## src/rtl/exec_sequencer.sv

```systemverilog
// Execution controller for the 8-bit MIPS datapath: turns step/run/halt controls into a one-clock dp_en.
// Optional macro BREAKPOINT_EN enables PC breakpoint halts in RUN.
module exec_sequencer #(
  parameter int unsigned RUN_DIV  = 4,
  parameter logic [3:0]  HALT_OPC = 4'hF,
  parameter int unsigned CNT_W    = 16
) (
  input  logic             clk,
  input  logic             rst,
  input  logic             step_req,
  input  logic             run_req,
  input  logic             halt_req,
  input  logic [7:0]       pc,
  input  logic [3:0]       opcode,
  input  logic [7:0]       bp_addr,
  input  logic             bp_valid,
  output logic             dp_en,
  output logic [1:0]       state,
  output logic             halted,
  output logic [CNT_W-1:0] instr_count
);

  // state | meaning
  // IDLE  | waiting for a step edge or a run request
  // STEP  | single-step pulse cycle, dp_en high
  // RUN   | free-run, one pulse per RUN_DIV clocks
  // HALT  | stopped on HALT_OPC or breakpoint, waits for step or run release
  typedef enum logic [1:0] {
    S_IDLE = 2'd0,
    S_STEP = 2'd1,
    S_RUN  = 2'd2,
    S_HALT = 2'd3
  } seq_state_t;

  localparam logic [7:0] TC_VAL = 8'(RUN_DIV - 1);

  seq_state_t cur;
  logic [7:0] div_cnt;
  logic       step_q;
  logic       step_rise;
  logic       tc;
  logic       stop_run;
  logic       bp_hit;
  logic       halt_hit;

  assign step_rise = step_req & ~step_q;
  assign tc        = (div_cnt == TC_VAL);
  assign stop_run  = halt_req | ~run_req;

`ifdef BREAKPOINT_EN
  assign bp_hit = bp_valid & (pc == bp_addr);
`else
  // Breakpoint inputs are intentionally left unused in this build.
  logic unused_bp;
  assign unused_bp = &{1'b0, pc, bp_addr, bp_valid};
  assign bp_hit    = 1'b0;
`endif

  assign halt_hit = (opcode == HALT_OPC) | bp_hit;
  assign state    = cur;

  always_ff @(posedge clk or negedge rst) begin
    if (!rst) begin
      cur         <= S_IDLE;
      dp_en       <= 1'b0;
      div_cnt     <= 8'd0;
      step_q      <= 1'b0;
      instr_count <= '0;
      halted      <= 1'b0;
    end else begin
      step_q      <= step_req;
      instr_count <= instr_count + CNT_W'(dp_en);
      dp_en       <= 1'b0;
      halted      <= 1'b0;
      case (cur)
        S_IDLE: begin
          // run wins over a coincident step edge; that edge is dropped
          if (run_req && !halt_req) begin
            cur     <= S_RUN;
            div_cnt <= 8'd0;
          end else if (step_rise) begin
            cur   <= S_STEP;
            dp_en <= 1'b1;
          end
        end
        S_STEP: begin
          cur <= S_IDLE;
        end
        S_RUN: begin
          if (stop_run) begin
            cur     <= S_IDLE;
            div_cnt <= 8'd0;
          end else if (tc && halt_hit) begin
            cur     <= S_HALT;
            halted  <= 1'b1;
            div_cnt <= 8'd0;
          end else if (tc) begin
            dp_en   <= 1'b1;
            div_cnt <= 8'd0;
          end else begin
            div_cnt <= div_cnt + 8'd1;
          end
        end
        S_HALT: begin
          // no auto-restart: holding run_req keeps us parked here
          if (step_rise) begin
            cur   <= S_STEP;
            dp_en <= 1'b1;
          end else if (!run_req) begin
            cur <= S_IDLE;
          end else begin
            halted <= 1'b1;
          end
        end
        default: begin
          cur <= S_IDLE;
        end
      endcase
    end
  end

endmodule

```

## config.mk

```make
export PLATFORM = ihp-sg13g2
export DESIGN_NAME = exec_sequencer
export DESIGN_NICKNAME = d
export VERILOG_FILES = /design/src/rtl/exec_sequencer.sv
export SDC_FILE = /design/constraint.sdc
export NUM_CORES = 1
export LEC_CHECK = 0
export BUFFER_PORTS_ARGS = -buffer_cell sg13g2_buf_4
export CORE_ASPECT_RATIO = 0.75
export CORE_MARGIN = 25
export CORE_UTILIZATION = 46
export CTS_CLUSTER_DIAMETER = 200
export CTS_CLUSTER_SIZE = 4
export DETAILED_ROUTE_END_ITERATION = 7
export PLACE_DENSITY = 0.77
export SYNTH_ARGS = -nofsm -noshare
export SYNTH_HDL_FRONTEND = slang
export SYNTH_SLANG_ARGS = --single-unit
```

## constraint.sdc

```tcl
create_clock -name clk -period 1 [get_ports clk]
set_input_delay 0.15 -clock clk [delete_from_list [all_inputs] [get_ports clk]]
set_output_delay 0.15 -clock clk [all_outputs]
set_load 0.03 [all_outputs]
```

==> summary by stage, run 1 <==
Routing
The starting DRC count in detailed routing is between 70 and 80. The residual antenna-violating net count after detailed routing is 0. The detailed-routing wirelength on Metal2 is 2390 um.

The post-detailed-route via-to-cell ratio is ~5.7. The first-pass iteration count of the detailed router is 4. The uppermost layer routed is Metal4. After detailed routing, the average wire length per cell comes to 22.1 um.

Across all layers, the routed design uses 1131 vias. The Metal3 routed wirelength is 1970 um. The post-route DRC violation count is 0. Detailed routing placed a total of between 50 and 60 um of wire on Metal4. The detailed-route wire length is between 4000 and 5000 um.

GRT
The number of antenna violations at the first check in global routing came to 0. The pin count of the biggest net entering global routing is 9. The combined global-route utilization of all metal layers is 0.0422. The first global-routing pass estimated approximately 7000 um of wire.

The number of global-route vias before repair was between 1k and 1.5k. For this run the aggregate overflow at the end of global routing stands at 0.

Timing
The final count of pins violating max slew is 0. The post-route fraction of the period consumed by the critical path is 0.953. The number of failing hold endpoints at the final stage was 0. The actual slew at the worst max-slew pin is 218 ps. The number of endpoints failing setup at the final stage is 0.

For the final database, setup skew stands at 5.82 ps. The worst path in the final design needs a cycle of ~950 ps, including I/O delays and setup. The relative max-transition margin is 0.913. Timing would allow up to 1.05 GHz.

The max-fanout violation count is 0. The sum of negative setup slack is 0 ps. Setup repair after global routing could not meet its margin everywhere.

Yosys
The synthesized-area fraction occupied by xor and xnor cells is 0.102. The cell area that synthesis handed to floorplanning was 2420 um2. For this run, the number of Yosys warnings is 1. By area, the combinational part of the netlist is dominated by simple AND/OR/NAND/NOR gates. The number of flip-flops and latches in the synthesized netlist is 29.

The cell count after synthesis is about 130. By area the synthesized netlist is led by dfrbpq_1 (59%), xnor2_1 (7.8%), a21oi_1 (4.5%). The mean area per synthesized cell is 18.4 um2. The multiplexer fraction of the synthesized cell area is 0. For this run, the register share of the synthesized area comes to 0.586.

The commonest cells after synthesis are dfrbpq_1 (29), xnor2_1 (13), a21oi_1 (12). Of the post-synthesis cell area, the dominant cell type holds 0.586. Of the total synthesized cell area, the portion taken by AND, OR, NAND and NOR gates is 0.192. The net count after synthesis is 158. The most used flip-flop cell after synthesis is dfrbpq_1. In the post-synthesis netlist, the cell with the most instances is dfrbpq_1. The netlist uses 22 different library cells. Of all cell types, the one taking the most synthesized area is dfrbpq_1. The synthesized-area fraction occupied by ao, oa, aoi and oai cells is 0.0883.

Floorplan
The area enclosed by the die boundary is 15100 um2. Across the placement rows, the number of tap cells is 0. The top-level I/O count is 46. The standard cell core area is 5020 um2. From left edge to right edge, the die measures 134 um. After floorplanning, the core was divided into 16 placement rows.

The effective utilization at floorplan is 0.483. In this run the vertical extent of the chip is 113 um.

Setup path
STA classifies the critical path endpoint as a flip-flop. For the worst setup path, the data required time is between 1000 and 1500 ps. The critical path class is flip-flop to flip-flop. Of all nets on the critical path, the largest fanout is 6. STA classifies the critical path startpoint as a flip-flop.

Data on the critical path arrives at its endpoint at 1040 ps.

Clock network
The cell sitting at the root of the clock tree is a buf_4. The number of buffers on the longest clock path is 2. The insertion delay to the later sink of the worst-skew pair is 220 ps.

The H-tree depth is 3. The CTS sink count is 29. The clock tree from TritonCTS is done.

The clock transition at the registers of the reported paths is approximately 40 ps. The TritonCTS buffer count is 9.

Placement
Once placement finished, the instance area stood at 2970 um2. The count of input and output buffers is 28. The total half-perimeter wirelength after legalization and detailed placement is 3430 um.

The congestion estimate from routability-driven global placement came to 0.507.

Layout
Fill cells in the final layout number 257. 0 antenna diodes ended up in the layout. The summed area of non-filler cells in the final layout is 3210 um2. The total area of sequential cells is 1430 um2. The area growth from synthesis to layout is 32.6%. Summing all multi-input logic gate instances after layout gives 943 um2. The share of cells above drive strength 1 is 0.250. At the end of the flow, the number of nets in the layout was between 200 and 250.

Power
The leakage power summed over all cells is 134 nW. The worst voltage drop across the vdd grid is 6.23 mV. The power density normalized to cell area is between 800 and 900 nW/um2.

Overall power consumption after layout is estimated at 2.89 mW.

Run
Max-cap violations in this run came to 0.

Min path
The path class of the tightest hold or removal check is input pin to flip-flop.

Status
The flow ran to the end, and the final reports show no timing, DRC or antenna violations.
## where the power goes
part           internal (mW)  switching (mW)
clock network          0.382           0.293
logic                  0.200           0.241
registers               1.73          0.0409
## path summary, 6_finish.rpt
kind / start / to / slack, ps / cells past startpoint
worst max-delay path: div_cnt[1] / div_cnt[7] / 50 / 4
worst min-delay path: step_req / step_q / 20 / 1
worst max register to register: div_cnt[1] / div_cnt[7] / 50 / 4
worst min register to register: instr_count[15] / instr_count[15] / 290 / 1
max in group asynchronous: rst / instr_count[1] / 590 / 2
min in group asynchronous: rst / div_cnt[4] / 130 / 1
## cell type report
class,count,share of cell area
clock buffers,13,0.0497
clock inverters,3,0.00508
inverters,10,0.0169
multi-input cells,90,0.294
flip-flops and latches,29,0.446
repair buffers,55,0.189
## cell usage in the layout (no fill, tap or decap)
cell,n
nor4_2,1
and3_1,2
xor2_1,4
nor3_1,2
o21ai_1,9
nor2_1,6
nor2b_2,1
a21oi_1,12
dfrbpq_1,23
inv_1,13
a22oi_1,1
buf_2,3
nor3_2,1
and4_2,1
nor4_1,2
nand2_1,10
a21o_1,1
nand3_1,11
dfrbpq_2,6
nand2b_1,2
or2_1,2
nand3b_1,1
xnor2_1,13
nand4_1,7
nor2b_1,1
buf_1,28
buf_4,37
## per-layer routing
metal / vias up / global-route usage
Metal5: - / 0
Metal4: 0 / 0
Metal3: 11 / 0.0673
Metal2: 505 / 0.106
Metal1: 615 / -
## through the flow
step	hold WS [ps]	instances	worst slack, ps	utilization
after floorplan	182	132	-33.4	-
after global placement	246	178	49.2	0.592
after detailed placement	247	178	36.7	0.592
after CTS	12.4	194	31.4	0.627
after global routing	0.237	200	-33.8	0.640
final	20.6	200	47.3	0.640
## state kept, by name (all words and copies together), names as in the netlist
signal,flops
instr_count,16
dp_en,1
div_cnt,8
state,2
halted,1
step_q,1
## worst max-delay path, cell delays in order, from the launching register on
cell	delay [ps]
dfrbpq_1	230
and4_2	250
and3_1	160
nand4_1	130
o21ai_1	50
## logic make-up (layout without fill, tap and decap cells)
logic type                after synthesis  after routing
AOI/OAI and AO/OA                      23             23
xor gates and xnor gates               17             17
DFF                                    29             29
and+or+nand+nor                        50             50
buffers and inverters                  13             81
## timing repair
item,CTS,global route
setup endpoints to repair,0,8
setup buffers,0,6
hold buffers,0,0
gates resized for setup,0,5
Power figures use the tool's default switching activity.
==> inputs of run 2 (changes only) <==
CELL_PAD_IN_SITES_DETAIL_PLACEMENT = 1   (was default)
CELL_PAD_IN_SITES_GLOBAL_PLACEMENT = 2   (was default)
CORE_UTILIZATION = 30   (was 46)
SETUP_SLACK_MARGIN = 0.05   (was default)
==> summary by stage, run 2 (same netlist as run 1, synthesis figures left out) <==
Status
The flow ran to the end, and the final reports show no timing, DRC or antenna violations.

Clock network
The number of hold buffers added after CTS is 0 (unchanged). The H-tree depth came to 3 (unchanged). The clock transition at the registers of the reported paths came to 40 ps (about the same). The clock tree from TritonCTS is done. The TritonCTS buffer count is 9 (unchanged). The master cell of the clock root buffer is buf_4.

The insertion delay to the later sink of the worst-skew pair is 220 ps (about the same). The number of buffers on the longest clock path is 2 (unchanged). The CTS sink count is 29 (unchanged).

Placement
The count of input and output buffers was 28 (unchanged). The total half-perimeter wirelength after legalization and detailed placement was 4060 um (+18%). The total placed instance area is 3010 um2 (+1.3%). The weighted congestion reported at the end of routability-driven placement came to 0.519 (+2.5%). The placed instance count was 183 (+2.8%).

Floorplan
The horizontal die dimension is 154 um (+15%). The placement row count came to 20 (+4). The top-level I/O count is 46 (unchanged). The standard cell core area came to 7800 um2 (+55%). The area enclosed by the die boundary is 19700 um2 (+30%). The effective utilization at floorplan came to 0.311 (-0.172). The die span in y is 128 um (+13%). The tap cell count was 0 (unchanged).

Layout
The summed area of non-filler cells in the final layout is 3310 um2 (+3.0%). The number of filler instances in the final layout was 540 (+110%). The utilization after layout is 0.424 (-0.215). Leaving out fill and tap cells, the most frequent cells in the layout are buf_4 (38), buf_1 (27), dfrbpq_1 (18). The area growth from synthesis to layout is 36.6%. The total number of nets in the final design is 224 (+1.4%). The library cell used most frequently in the layout, excluding fill and tap cells, is buf_4. More flip-flops sit in one register than any other, and that register is instr_count. The share of cells above drive strength 1 is 0.305 (+0.0554). The number of flip-flops in the largest register was 16 (unchanged).

The count of antenna diodes in the layout is 0 (unchanged). The number of non-filler instances in the completed layout is 203 (+1.5%).

Timing
The sum of negative setup slack is 0 ps (unchanged). The post-route clock skew came to 5.68 ps (-0.143 ps). The relative max-transition margin is 0.910 (-0.00295). The final count of pins violating max slew is 0 (unchanged). The actual slew at the worst max-slew pin came to 225 ps (+7.39 ps). The post-route fraction of the period consumed by the critical path is 0.948 (-0.00461).

The clock period minus final worst setup slack is 948 ps (-4.61 ps). The maximum achievable frequency is 1.05 GHz (+0.49%). The number of failing hold endpoints at the final stage is 0 (unchanged).

The max-fanout violation count is 0 (unchanged). The number of endpoints failing setup at the final stage came to 0 (unchanged). Setup repair after global routing could not meet its margin everywhere.

Run
The total of max-cap violations is 0 (unchanged).

Setup path
The critical path launch point type is a flip-flop. The worst register-to-register path begins at instr_count[0]. The highest net fanout along the worst path is 6 (unchanged).

The path depth of the worst reg2reg path is 6 (+2). The critical path is of the flip-flop to flip-flop type. The worst setup path is captured at a flip-flop. The reg-to-reg critical path endpoint is instr_count[14]. The worst-case register-to-register setup slack was 50 ps (about the same). The worst endpoint required time is 1090 ps (about the same). The worst path arrival time was 1040 ps (about the same).

Routing
The routed via count is 1152 (+1.9%). The starting DRC count in detailed routing is 37 (-49%). The routed length per placed instance was 25.8 um (+17%).

The post-detailed-route via-to-cell ratio is 5.67 (+0.35%). The detailed-routing wirelength on Metal2 came to 2940 um (+23%). The residual antenna-violating net count after detailed routing was 0 (unchanged). The post-route DRC violation count was 0 (unchanged). The Metal3 routed wirelength is 2290 um (+16%). The detailed-route wire length is 5230 um (+18%). The first-pass iteration count of the detailed router is 3 (-1). The sum of Metal4 wire segment lengths after detailed routing is 0 um (-100%).

Power
The worst voltage drop across the vdd grid is 10.5 mV (+69%). The power density normalized to cell area is 879 nW/um2 (-2.3%). The overall power consumption is 2.91 mW (+0.70%). The leakage power summed over all cells is 284 nW (+110%).

GRT
The first-pass GRT wire length is 8180 um (+18%). The combined global-route utilization of all metal layers is 0.0381 (-0.00412). The pin count of the biggest net entering global routing is 9 (unchanged). The number of global-route vias before repair is 1264 (+7.6%). The number of antenna violations at the first check in global routing is 0 (unchanged). The sum of overflow across all layers after global routing is 0 (unchanged).

Min path
The startpoint of the tightest hold check path is step_req. The tightest min-delay check is of the input pin to flip-flop type. The depth of the worst hold-timing path is 1 (unchanged).

The path with the worst hold slack has its endpoint at step_q.
[run 2: what timing repair did]
item | CTS | global route
setup buffers | 2 | 2
resized for setup | 1 | 17
gates cloned | 0 | 0
pin swaps | 2 | 6
setup endpoints to repair | 8 | 18
[run 2: how the worst max path moves through the flow]
stage	startpoint	to	slack [ps]	depth (start not counted)
after detailed placement	halt_req	div_cnt[7]	-20	6
after global routing	instr_count[1]	instr_count[11]	-20	6
final	instr_count[0]	instr_count[14]	50	6
after floorplan	instr_count[0]	instr_count[12]	-30	4
after global placement	halt_req	div_cnt[7]	40	6
after CTS	dp_en	instr_count[14]	30	5
[run 2: power breakdown]
| part | internal (mW) | total (mW) | switching (mW) |
|---|---|---|---|
| clock | 0.382 | 0.683 | 0.300 |
| combinational | 0.194 | 0.457 | 0.263 |
| sequential | 1.74 | 1.77 | 0.0353 |
[run 2: stage by stage]
| step | setup slack, ps | hold slack [ps] |
|---|---|---|
| floorplan | -31.4 | 182 |
| global placement | 39.9 | 246 |
| detailed placement | -23.1 | 250 |
| CTS | 25.6 | 15.1 |
| global route | -21.8 | 3.62 |
| finish | 51.9 | 25.4 |
[run 2: worst max-delay path, stage by stage (launching register included)]
cell      delay (ps)
dfrbpq_2         190
nand3_1          120
nor3_2           130
buf_8            110
buf_8             70
nand3_1           90
xnor2_1          120
[run 2: routing by layer]
layer / part of all wire / track usage
Metal2: 0.56 / 0.0960
Metal3: 0.44 / 0.0609
Metal4: 0 / 0
Metal5: 0 / 0
[run 2: final cells by class]
class	instances	area (um2)	area share
Clock inverter	3	16.3	0.00493
Multi-Input combinational cell	90	954	0.288
Sequential cell	29	1440	0.435
Inverter	10	54.4	0.0164
Timing Repair Buffer	58	686	0.207
Clock buffer	13	160	0.0482
==> inputs of run 3 (changes only) <==
PLACE_DENSITY = 0.84   (was 0.77)
==> summary by stage, run 3 (same netlist as run 1, synthesis figures left out) <==
Timing
The number of endpoints failing setup at the final stage is 0 (unchanged). The post-route fraction of the period consumed by the critical path is 0.959 (+0.0110). The max-fanout violation count is 0 (unchanged). The sum of negative setup slack is 0 ps (unchanged). The final count of pins violating max slew was 0 (unchanged).

The clock period minus final worst setup slack came to 959 ps (+11.0 ps). The number of failing hold endpoints at the final stage is 0 (unchanged). The maximum achievable frequency is 1.04 GHz (-1.1%). The post-route clock skew came to 6.46 ps (+0.782 ps).

The relative max-transition margin is 0.908 (-0.00259). The worst hold margin is 113 ps (+87.7 ps). Setup repair after global routing could not meet its margin everywhere. The actual slew at the worst max-slew pin came to 232 ps (+6.50 ps).

GRT
The number of global-route vias before repair came to 1234 (-2.4%). The number of antenna violations at the first check in global routing is 0 (unchanged). The pin count of the biggest net entering global routing came to 9 (unchanged). The combined global-route utilization of all metal layers came to 0.0357 (-0.00235). The first-pass GRT wire length is 7630 um (-6.7%). The sum of overflow across all layers after global routing was 0 (unchanged).

Clock network
The insertion delay to the later sink of the worst-skew pair was 220 ps (about the same). The TritonCTS buffer count is 9 (unchanged). The CTS sink count is 29 (unchanged).

TritonCTS built the clock tree. The number of buffers on the longest clock path is 2 (unchanged). The clock transition at the registers of the reported paths came to 40 ps (about the same). The master cell of the clock root buffer is buf_4. The H-tree depth is 3 (unchanged).

Floorplan
The standard cell core area was 7800 um2 (unchanged). The tap cell count is 0 (unchanged). The effective utilization at floorplan is 0.311 (unchanged).

The placement row count was 20 (unchanged). The horizontal die dimension came to 154 um (unchanged). The die span in y is 128 um (unchanged). The top-level I/O count is 46 (unchanged). The area enclosed by the die boundary is 19700 um2 (unchanged).

Routing
The post-detailed-route via-to-cell ratio came to 5.62 (-0.91%). The residual antenna-violating net count after detailed routing is 0 (unchanged). The sum of Metal4 wire segment lengths after detailed routing is 21 um (+21 um).

The routed via count came to 1164 (+1.0%). The routed length per placed instance was 24.4 um (-5.2%). The first-pass iteration count of the detailed router is 4 (+1).

The Metal3 routed wirelength came to 2050 um (-10%). The detailed-route wire length is 5050 um (-3.4%). The detailed-routing wirelength on Metal2 is 2980 um (+1.3%). The post-route DRC violation count is 0 (unchanged). The starting DRC count in detailed routing is 32 (-14%).

Layout
The number of flip-flops in the largest register is 16 (unchanged). instr_count holds more flip-flops than any other register. Leaving out fill and tap cells, the most frequent cell in the layout is buf_4. The summed area of non-filler cells in the final layout is 3310 um2 (-0.16%).

The share of cells above drive strength 1 came to 0.285 (-0.0204). From synthesis to final layout, the design area changed by 36.4%. The count of antenna diodes in the layout is 0 (unchanged). The total number of nets in the final design was 228 (+1.8%). The number of filler instances in the final layout is 558 (+3.3%).

The number of non-filler instances in the completed layout came to 207 (+2.0%). In the layout the commonest cells are buf_4 (37), buf_1 (33), dfrbpq_1 (16).

Power
The switching share of power is 0.201 (-0.00482). The net switching power is 0.582 mW (-2.7%). The power density normalized to cell area was 877 nW/um2 (-0.23%). The worst voltage drop across the vdd grid came to 9.89 mV (-5.9%).

The overall power consumption was 2.90 mW (-0.40%). The internal power of the cells is 2.32 mW (+0.21%). The sequential group share of total power was 0.610 (+0.002). The part of the total power dissipated in combinational logic is 0.155 (-0.002). The proportion of power drawn by the clock network came to 0.235 (about the same). The leakage power summed over all cells is 279 nW (-1.7%).

Status
The run finished with clean final reports.

Setup path
The worst setup path is captured at a flip-flop. In this run the critical register-to-register path is launched from dp_en. The critical path in this run is classified as flip-flop to flip-flop. The timing startpoint of the critical path is dp_en. The highest net fanout along the worst path is 4 (-2).

The worst endpoint required time came to 1110 ps (+20 ps). The worst path arrival time is 1060 ps (+20 ps). The worst setup path is launched from a flip-flop.

Run
The total of max-cap violations is 0 (unchanged).

Placement
The total placed instance area is 3000 um2 (-0.24%). The placed instance count is 182 (-0.55%). The count of input and output buffers is 28 (unchanged). The total half-perimeter wirelength after legalization and detailed placement is 3890 um (-4.1%). The weighted congestion reported at the end of routability-driven placement is 0.494 (-4.9%).

Min path
The kind of path behind the tightest hold check is input pin to flip-flop. In this run the most critical hold path is launched from run_req.
-- run 3: cell count changes in the layout (fill, tap and decap cells not counted), sizes merged --
cell and change:
buf +3, dlygate4sd3 +1
-- run 3: per-stage QoR --
stage	setup WS [ps]	utilization
2_1_floorplan	-31.4	-
3_3_place_gp	34.0	0.385
3_5_place_dp	7.95	0.385
4_1_cts	50.9	0.410
5_1_grt	-11.8	0.424
6_report	40.9	0.424
-- run 3: path summary, 6_finish.rpt --
kind | to | slack [ps] | depth (start not counted)
hold reg to reg | instr_count[6] | 290 | 1
setup reg to reg | instr_count[11] | 40 | 5
min in group asynchronous | instr_count[12] | 120 | 1
max in group asynchronous | div_cnt[2] | 580 | 2
setup / recovery | instr_count[11] | 40 | 5
hold / removal | state[1] | 110 | 3
-- run 3: cell type report --
type	instances	area [um2]	share of cell area
clock buffers	13	160	0.0483
clock inverters	3	16.3	0.00494
inverters	10	54.4	0.0165
multi-input cells	90	947	0.286
flip-flops and latches	29	1440	0.437
repair buffers	62	684	0.207
-- run 3: what timing repair did --
item / 4_1_cts / 5_1_grt
hold endpoints to repair: 0 / 1
pin swaps: 2 / 11
endpoints found under the setup margin: 6 / 13
setup buffers: 0 / 8
cloned: 0 / 0
gates resized for setup: 4 / 11
hold buffers: 0 / 1
-- run 3: worst max-delay path: stages, from the launching register on --
cell and delay (ps):
dfrbpq_2 190, nand3_1 120, nor3_2 200, buf_2 150, nand3_1 100, xnor2_1 110
-- run 3: power by group through the flow --
stage / Sequential, mW / Clock [mW] / Combinational [mW]
3_3_place_gp: 1.78 / 0 / 0.440
5_1_grt: 1.77 / 0.759 / 0.495
6_report: 1.77 / 0.680 / 0.450
3_5_place_dp: 1.79 / 0 / 0.450
2_1_floorplan: 1.91 / 0 / 0.0774
4_1_cts: 1.77 / 0.704 / 0.455
-- run 3: routing by layer --
metal / up-vias / GRT usage / part of all wire
Metal1: 621 / - / -
Metal4: 0 / 0 / 0.0042
Metal5: - / 0 / 0
Metal2: 535 / 0.0941 / 0.59
Metal3: 8 / 0.0542 / 0.41
